--- src/rtl/hazard_ctrl.sv ---
// Stall and forwarding control for the 5-stage MIPS pipeline. A Tnew scoreboard follows the
// writers in E/M/W and is checked against the Tuse of the D-stage instruction's operands.
module hazard_ctrl #(
  parameter int unsigned TNEW_W = 2
) (
  input  logic       clk,
  input  logic       reset,
  input  logic       d_j_l,
  input  logic       d_calc_r,
  input  logic       d_calc_i,
  input  logic       d_lui,
  input  logic       d_load,
  input  logic       d_store,
  input  logic       d_branch,
  input  logic       d_jr,
  input  logic [4:0] d_rs,
  input  logic [4:0] d_rt,
  input  logic [4:0] d_a3,
  input  logic       d_wren,
  output logic       stall,
  output logic [1:0] fwd_rs_d,
  output logic [1:0] fwd_rt_d,
  output logic [1:0] fwd_rs_e,
  output logic [1:0] fwd_rt_e,
  output logic       fwd_rt_m
);

  typedef logic [TNEW_W-1:0] tnew_t;

  logic       rs_use, rt_use;
  tnew_t      rs_tuse, rt_tuse;
  logic [4:0] rs_u, rt_u;
  logic       d_writer;
  tnew_t      d_tnew;

  logic       e_valid_q, m_valid_q, w_valid_q;
  logic [4:0] e_a3_q, m_a3_q, w_a3_q;
  tnew_t      e_tnew_q, m_tnew_q;
  logic [4:0] e_rs_q, e_rt_q, m_rt_q;

  function automatic logic hit(input logic v, input logic [4:0] a3, input logic [4:0] r);
    return v && (a3 == r) && (r != 5'd0);
  endfunction

  // A younger writer that is not ready blocks older stages from being chosen.
  function automatic logic [1:0] pick(input logic e_hit, input logic e_rdy, input logic m_hit,
                                      input logic m_rdy, input logic w_hit);
    if (e_hit) return e_rdy ? 2'd1 : 2'd0;
    if (m_hit) return m_rdy ? 2'd2 : 2'd0;
    if (w_hit) return 2'd3;
    return 2'd0;
  endfunction

  always_comb begin
    rs_use  = 1'b0;
    rt_use  = 1'b0;
    rs_tuse = '0;
    rt_tuse = '0;
    if (d_branch) begin
      rs_use = 1'b1;
      rt_use = 1'b1;
    end else if (d_jr) begin
      rs_use = 1'b1;
    end else if (d_calc_r) begin
      rs_use  = 1'b1;
      rt_use  = 1'b1;
      rs_tuse = TNEW_W'(1);
      rt_tuse = TNEW_W'(1);
    end else if (d_calc_i || d_load) begin
      rs_use  = 1'b1;
      rs_tuse = TNEW_W'(1);
    end else if (d_store) begin
      rs_use  = 1'b1;
      rt_use  = 1'b1;
      rs_tuse = TNEW_W'(1);
      rt_tuse = TNEW_W'(2);
    end
  end

  // Unused operands are carried as $0 so they can never stall or forward.
  assign rs_u = rs_use ? d_rs : 5'd0;
  assign rt_u = rt_use ? d_rt : 5'd0;

  assign d_writer = d_wren && (d_calc_r || d_calc_i || d_lui || d_load || d_j_l);
  assign d_tnew   = d_load ? TNEW_W'(2) : (d_calc_r || d_calc_i || d_lui) ? TNEW_W'(1) : '0;

  assign stall =
      (hit(e_valid_q, e_a3_q, rs_u) && (e_tnew_q > rs_tuse)) ||
      (hit(m_valid_q, m_a3_q, rs_u) && (m_tnew_q > rs_tuse)) ||
      (hit(e_valid_q, e_a3_q, rt_u) && (e_tnew_q > rt_tuse)) ||
      (hit(m_valid_q, m_a3_q, rt_u) && (m_tnew_q > rt_tuse));

  assign fwd_rs_d = pick(hit(e_valid_q, e_a3_q, rs_u), e_tnew_q == '0,
                         hit(m_valid_q, m_a3_q, rs_u), m_tnew_q == '0,
                         hit(w_valid_q, w_a3_q, rs_u));
  assign fwd_rt_d = pick(hit(e_valid_q, e_a3_q, rt_u), e_tnew_q == '0,
                         hit(m_valid_q, m_a3_q, rt_u), m_tnew_q == '0,
                         hit(w_valid_q, w_a3_q, rt_u));
  assign fwd_rs_e = pick(1'b0, 1'b0, hit(m_valid_q, m_a3_q, e_rs_q), m_tnew_q == '0,
                         hit(w_valid_q, w_a3_q, e_rs_q));
  assign fwd_rt_e = pick(1'b0, 1'b0, hit(m_valid_q, m_a3_q, e_rt_q), m_tnew_q == '0,
                         hit(w_valid_q, w_a3_q, e_rt_q));
  assign fwd_rt_m = hit(w_valid_q, w_a3_q, m_rt_q);

  always_ff @(posedge clk or posedge reset) begin
    if (reset) begin
      e_valid_q <= 1'b0;
      e_a3_q    <= '0;
      e_tnew_q  <= '0;
      e_rs_q    <= '0;
      e_rt_q    <= '0;
      m_valid_q <= 1'b0;
      m_a3_q    <= '0;
      m_tnew_q  <= '0;
      m_rt_q    <= '0;
      w_valid_q <= 1'b0;
      w_a3_q    <= '0;
    end else begin
      w_valid_q <= m_valid_q;
      w_a3_q    <= m_a3_q;
      m_valid_q <= e_valid_q;
      m_a3_q    <= e_a3_q;
      m_tnew_q  <= (e_tnew_q == '0) ? '0 : e_tnew_q - TNEW_W'(1);
      m_rt_q    <= e_rt_q;
      if (stall) begin
        e_valid_q <= 1'b0;
        e_a3_q    <= '0;
        e_tnew_q  <= '0;
        e_rs_q    <= '0;
        e_rt_q    <= '0;
      end else begin
        e_valid_q <= d_writer;
        e_a3_q    <= d_a3;
        e_tnew_q  <= d_writer ? d_tnew : '0;
        e_rs_q    <= rs_u;
        e_rt_q    <= rt_u;
      end
    end
  end

endmodule
--- config.mk ---
export PLATFORM = asap7
export DESIGN_NAME = hazard_ctrl
export DESIGN_NICKNAME = d
export VERILOG_FILES = /design/src/rtl/hazard_ctrl.sv
export SDC_FILE = /design/constraint.sdc
export NUM_CORES = 1
export LEC_CHECK = 0
export BUFFER_PORTS_ARGS = -buffer_cell BUFx4_ASAP7_75t_R
export CAP_MARGIN = 5
export CORE_MARGIN = 1
export CORE_UTILIZATION = 35
export CORNER = BC
export DETAILED_ROUTE_END_ITERATION = 8
export HOLD_SLACK_MARGIN = 8.0
export PLACE_DENSITY_LB_ADDON = 0.25
export RECOVER_POWER = 25
export SYNTH_ARGS = -nofsm -noshare
export SYNTH_HDL_FRONTEND = slang
export SYNTH_SLANG_ARGS = --single-unit
export TNS_END_PERCENT = 50
--- constraint.sdc ---
# times in ps, capacitances in fF
create_clock -name clk -period 420 [get_ports clk]
set_input_delay 84 -clock clk [delete_from_list [all_inputs] [get_ports clk]]
set_output_delay 84 -clock clk [all_outputs]
set_load 2 [all_outputs]
==> results.md, run 1 <==
- Cts repair resizes: 0
- RSZ-0062 raised after global routing: false
- Worst-skew pair later-pin latency: around 40 ps
- Final Hold Vio Count: 0
- Final Max Tran Viols: 0
- Sequential fraction of the synthesis area: a little over a third
- Number of global-route vias before repair: around 2600
- Max Cap Viol: 0
- Root Driver: BUFx2
- Die height: around 12 um
- Delay-heaviest family, CP: simple AND/OR/NAND/NOR gates
- Synth Register Bits: 37
- Final WL: between 800 and 900 um
- H-tree Lvls: 2
- Synthesis warning total: 1
- Top-count cell post-synth: INVx1
- Vias: 2628
- Static Leak: about 26 nW
- PwrDens: 6326 nW/um2
- Worst r2r src: m_a3_q[2]$_DFF_PP0_
- IO Count: 36
- Top-area cell type share of the netlist area: a little over a third
- Critical Path AT: ~280 ps
- Antenna Cells: 0
- Crit path to: stall
- Synthesis-to-finish area growth: 18.06%
- Compound-cell area share of the yosys netlist: between 15 and 20%
- Rel. slew slack: a little under a quarter
- 1st-iter DRT viols: 64
- Syn Std Cell Area: 38.26 um2
- Post-synthesis async set-or-reset flop share: 100.0%
- Synth area leader: DFFASRHQNx1
- Gpl congestion: 0.5610
- First-pass GRT wire length: ~1300 um
- Crit Path Class: in -> out
- Initial DRT Pass Iterations: 3
- Synth Flop Type: DFFASRHQNx1
- Critical Path Source: d_calc_r
- Cell variety after synth: 35
- Peak Freq: approximately 2.7 GHz
- HPWL Detailed: slightly above 600 um
- Post-synthesis xor/xnor area fraction: ~16%
- Congestion Overflow GR: 0
- Largest family of logic cells by synthesized area: simple AND/OR/NAND/NOR gates
- Largest cells by area after synthesis: DFFASRHQNx1 (37%), XOR2x2 (8.4%), XNOR2x2 (7.5%)
- Fillers: just under 600
- Wire per inst: 1.949 um
- Status: finished clean
- Drt drc: 0
- Post-layout nets: 364
- Max IR drop VDD: 1.808 mV
- Port buffer count: 35
- End of the worst register-to-register path: e_tnew_q[0]$_DFF_PP0_
- Slack of the worst reg-to-reg path: 148 ps
- Initial Utilization: between 30% and 40%
- Synthesized instance count: approximately 270
- Adder-cell area share of the yosys netlist: 0%
- Setup TNS: 0 ps
- Post-synthesis simple-gate area fraction: around a quarter
- Tot GR Track Use: ~6.6%
- Fin crit period: 366.6 ps
- DIE AREA: around 160 um2
- Synth Area per Inst: about 0.14 um2
- Final setup violation count: 0
- TritonCTS Buffers: 5
- CP Data Required Time: between 300 and 400 ps
- Hold Path Stages: 1
- CP startpoint kind: input pin
- Slew @ Worst Pin: 243.7 ps
- Most frequent cells after synthesis: INVx1 (38), DFFASRHQNx1 (37), XOR2x2 (20)
- R2R cell count: 8
- CTS tree: built
- WP buf/inv: 3
- Final period util: between 80% and 90%
- Crit. End Element: output pin
- Worst-path clk slew: around 26 ps
- Clock skew: 3.896 ps
- Ratio of cells with drive above 1 in the final layout: 38.64%
- Max clock buf depth: 2
- # rows: 38
- Hold_buf cts: 0
- CP Depth: 9
- Final core occ: 42.24%
- CP cell instances: BUFx4 -> OR4x2 -> OA21x2 -> XNOR2x2 -> AND4x1 -> AO22x2 -> AOI221x1 -> INVx1 -> BUFx4
- Core area: 106.9 um2
- Maximum number of pins on one net before global-route repair: 38
- Die Wd: 12.46 um
- Tightest Hold Check Type: reg -> reg
- Crit-path max FO: 7
- Vias per cell: ~6.3
- Post-CTS Setup Inserts: 0
- Most used cell, CP: BUFx4
- Final ANT Viol Nets: 0
- Clock sinks: 37
- Crit path max-delay cell type: OR4x2
- Crit path largest cell delay: 42 ps
-- cell type report --
class / count / area (um2) / area share [%]
Clock buffer: 6 / 0.4374 / 0.9684
Clock inverter: 2 / 0.1750 / 0.3873
Inverter: 38 / 1.662 / 3.680
Multi-Input combinational cell: 182 / 21.29 / 47.13
Sequential cell: 37 / 14.03 / 31.05
Tap cell: 76 / 2.216 / 4.906
Tie cell: 37 / 1.618 / 3.583
Timing Repair Buffer: 37 / 3.747 / 8.296
-- worst reg2reg max path, stage by stage, from the launching register on --
cell and delay (ps):
DFFASRHQNx1 69, XOR2x2 32, AND3x1 13, OR3x1 21, AND4x1 13, OA211x2 31
AOI221x1 17, BUFx3 32, AND4x2 32
-- kinds of logic (layout without fill, tap and decap cells) --
kind of cell           count (synthesis)  in the layout
buffers and inverters                 53             83
AO/OA/AOI/OAI                         54             54
XOR/XNOR                              38             38
flip-flops                            37             37
other                                  1             37
AND/OR/NAND/NOR                       90             90
-- per-layer routing --
| layer | vias to the layer above | GRT usage [%] | wire [um] |
|---|---|---|---|
| M5 | 0 | 1.170 | 13 |
| M3 | 112 | 14.56 | 428 |
| M2 | 1479 | 14.01 | 308 |
| M7 | - | 0 | 0 |
| M1 | 1020 | - | - |
| M4 | 17 | 2.184 | 59 |
| M6 | 0 | 0 | 0 |
-- registers in the layout, summed over array words and instances (netlist names), 2 cells and up --
signal / cells
e_a3_q: 5
m_tnew_q: 2
e_rt_q: 5
e_rs_q: 5
m_rt_q: 5
w_a3_q: 5
e_tnew_q: 2
m_a3_q: 5
-- where the power goes --
| group | total, mW | internal, mW | switching (mW) |
|---|---|---|---|
| Sequential | 0.123 | 0.110 | 0.0134 |
| Clock | 0.0701 | 0.0226 | 0.0476 |
| Combinational | 0.0922 | 0.0545 | 0.0377 |
-- per-stage QoR --
step	hold WS, ps	area, um2	instances	total power, mW	worst slack (ps)
5_1_grt	39.57	45.17	415	0.2956	48.00
4_1_cts	38.13	45.17	415	0.2872	53.64
2_1_floorplan	33.52	39.83	309	0.1998	49.57
3_5_place_dp	39.11	44.56	407	0.2187	54.07
3_3_place_gp	38.87	44.56	407	0.2181	55.65
6_report	37.19	45.17	415	0.2857	53.38
-- placed cells by master, fill, tap and decap left out, types with 2 or more instances in the layout --
cell and instances:
OR4x1 5, XNOR2x2 18, AND2x2 7, BUFx4 35, NAND2x1 11, AO32x1 2
OR2x2 2, DFFASRHQNx1 37, NOR2x1 7, AO21x1 14, TIEHIx1 37, BUFx2 6
INVx1 38, AND3x1 19, AND4x1 16, OA211x2 6, OA21x2 17, AOI211x1 2
AND2x4 9, AOI21x1 6, OR3x1 2, AND4x2 2, AND5x1 4, OR5x1 2
BUFx3 2, XOR2x2 20, OA22x2 2
-- worst min path at each step --
stage	startpoint	end	slack, ps
after floorplan	e_valid_q$_DFF_PP0_	m_valid_q$_DFF_PP0_	34
after global placement	e_valid_q$_DFF_PP0_	m_valid_q$_DFF_PP0_	39
after detailed placement	e_valid_q$_DFF_PP0_	m_valid_q$_DFF_PP0_	39
after CTS	e_valid_q$_DFF_PP0_	m_valid_q$_DFF_PP0_	38
after global routing	e_valid_q$_DFF_PP0_	m_valid_q$_DFF_PP0_	40
final	e_valid_q$_DFF_PP0_	m_valid_q$_DFF_PP0_	37
(Power assumes the default switching activity.)
==> inputs of run 2 (changes only) <==
PLACE_DENSITY_LB_ADDON = not set   (was 0.25)
==> results.md, run 2 (synthesis gave the netlist of run 1 again) <==
- First-pass GRT wire length: 1245 um
- CTS tree: built
- Maximum number of pins on one net before global-route repair: 38
- RSZ-0062 raised after global routing: false
- Vias: about 2600
- CP Depth: 9
- Static Leak: 25.99 nW
- PwrDens: approximately 6400 nW/um2
- Peak Freq: 2.720 GHz
- Fin crit period: 367.7 ps
- Port buffer count: 35
- Crit-path max FO: 7
- CP startpoint kind: input pin
- Initial DRT Pass Iterations: 3
- 1st-iter DRT viols: 87
- Clock sinks: 37
- Die Wd: roughly 12 um
- Tot GR Track Use: 6.447%
- Rel. slew slack: 28.31%
- Final WL: approximately 770 um
- Gpl congestion: 0.5672
- Commonest non-fill, non-tap cell in the layout: INVx1
- Worst-skew pair later-pin latency: 39 ps
- Clock Power Share: between 20% and 30%
- Hold_ws: around 37 ps
- IO Count: 36
- Final ANT Viol Nets: 0
- Pint: 195.5 uW
- Max IR drop VDD: about 1.8 mV
- Delay-heaviest family, CP: simple AND/OR/NAND/NOR gates
- Final period util: about 90%
- Most used cell, CP: BUFx4
- H-tree Lvls: 2
- Initial Utilization: a little over a third
- Antenna Cells: 0
- Setup TNS: 0 ps
- Crit Path Class: in -> out
- Clock skew: between 3 and 4 ps
- Final Max Tran Viols: 0
- P_sw: approximately 94 uW
- Crit path largest cell delay: roughly 42 ps
- Post-CTS Setup Inserts: 0
- Crit path max-delay cell type: OR4x2
- Core area: around 110 um2
- CP cell instances: BUFx4 -> OR4x2 -> OA21x2 -> XNOR2x2 -> AND4x1 -> AO22x2 -> AOI221x1 -> INVx1 -> BUFx4
- Hold_buf cts: 0
- Crit. End Element: output pin
- Switching fraction of total power: around a third
- Max clock buf depth: 2
- Most frequent cells in the layout: INVx1 (38), DFFASRHQNx1 (37), TIEHIx1 (37)
- Cts repair resizes: 0
- Hold Path Stages: 1
- TritonCTS Buffers: 5
- Final Hold Vio Count: 0
- Root Driver: BUFx2
- Worst-path clk slew: about 25 ps
- CP Data Required Time: between 300 and 400 ps
- Congestion Overflow GR: 0
- Max Cap Viol: 0
- R2R cell count: 8
- Synthesis-to-finish area growth: 18.25%
- Status: finished clean
- Critical Path AT: 284 ps
- DIE AREA: about 160 um2
- Ratio of cells with drive above 1 in the final layout: roughly two fifths
- Post-layout nets: about 360
- Tightest Hold Check Type: reg -> reg
- Die height: around 12 um
- HPWL Detailed: ~600 um
- Vias per cell: between 6 and 7
- Comb power frac: between 30% and 40%
- Slew @ Worst Pin: ~230 ps
- Drt drc: 0
- # rows: 38
- Seq pwr share: 42.5%
- Final setup violation count: 0
- Number of global-route vias before repair: between 2000 and 3000
- Wire per inst: 1.860 um
- WP buf/inv: 3
## run 2: cell types whose count changed in the layout (fill, tap and decap cells not counted), sizes merged
cell,before,now
BUF,43,44
INV,40,39
## run 2: worst reg2reg max path, stage by stage (launching register included)
cell and delay (ps):
DFFASRHQNx1 68, XOR2x2 32, AND3x1 12, OR3x1 19, AND4x1 13, OA211x2 32, AOI221x1 17, BUFx3 32
AND4x2 32
## run 2: power by group through the flow
stage / logic, mW / registers [mW] / clock network (mW)
4_1_cts: 0.0919 / 0.123 / 0.0767
2_1_floorplan: 0.0796 / 0.120 / 0
3_5_place_dp: 0.0917 / 0.127 / 0
3_3_place_gp: 0.0912 / 0.126 / 0
5_1_grt: 0.0958 / 0.124 / 0.0811
6_report: 0.0918 / 0.123 / 0.0747
## run 2: path summary, 6_finish.rpt
| check | slack, ps | endpoint | startpoint |
|---|---|---|---|
| worst min-delay path | 37 | m_valid_q$_DFF_PP0_ | e_valid_q$_DFF_PP0_ |
| worst max register to register | 151 | e_tnew_q[0]$_DFF_PP0_ | m_a3_q[2]$_DFF_PP0_ |
| worst min register to register | 37 | m_valid_q$_DFF_PP0_ | e_valid_q$_DFF_PP0_ |
| worst max-delay path | 52 | stall | d_calc_r |
| max in group asynchronous | 279 | e_rs_q[2]$_DFF_PP0_ | reset |
| min in group asynchronous | 106 | e_a3_q[0]$_DFF_PP0_ | reset |
## run 2: area by class of cell
| class | instances | area, um2 |
|---|---|---|
| flip-flops and latches | 37 | 14.03 |
| repair buffers | 37 | 3.747 |
| clock inverters | 1 | 0.07290 |
| tie cells | 37 | 1.618 |
| multi-input cells | 182 | 21.29 |
| clock buffers | 7 | 0.6124 |
| fillers | 565 | 61.69 |
| well taps | 76 | 2.216 |
| inverters | 38 | 1.662 |
## run 2: routing by layer
layer	global-route usage (%)	vias to the layer above	wire length (um)
M7	0	-	0
M2	14.50	1428	301
M5	1.198	0	15
M3	13.51	126	391
M1	-	1020	-
M4	2.079	17	64
M6	0	0	0
## run 2: per-stage QoR
stage / std cells / total power [mW] / util [%] / worst slack [ps] / area [um2]
floorplan: 309 / 0.1998 / - / 49.57 / 39.83
CTS: 415 / 0.2920 / 42.31 / 52.22 / 45.24
global route: 415 / 0.3012 / 42.31 / 46.13 / 45.24
detailed placement: 407 / 0.2183 / 41.67 / 53.38 / 44.56
global placement: 407 / 0.2177 / 41.67 / 53.82 / 44.56
finish: 415 / 0.2898 / 42.31 / 52.33 / 45.24
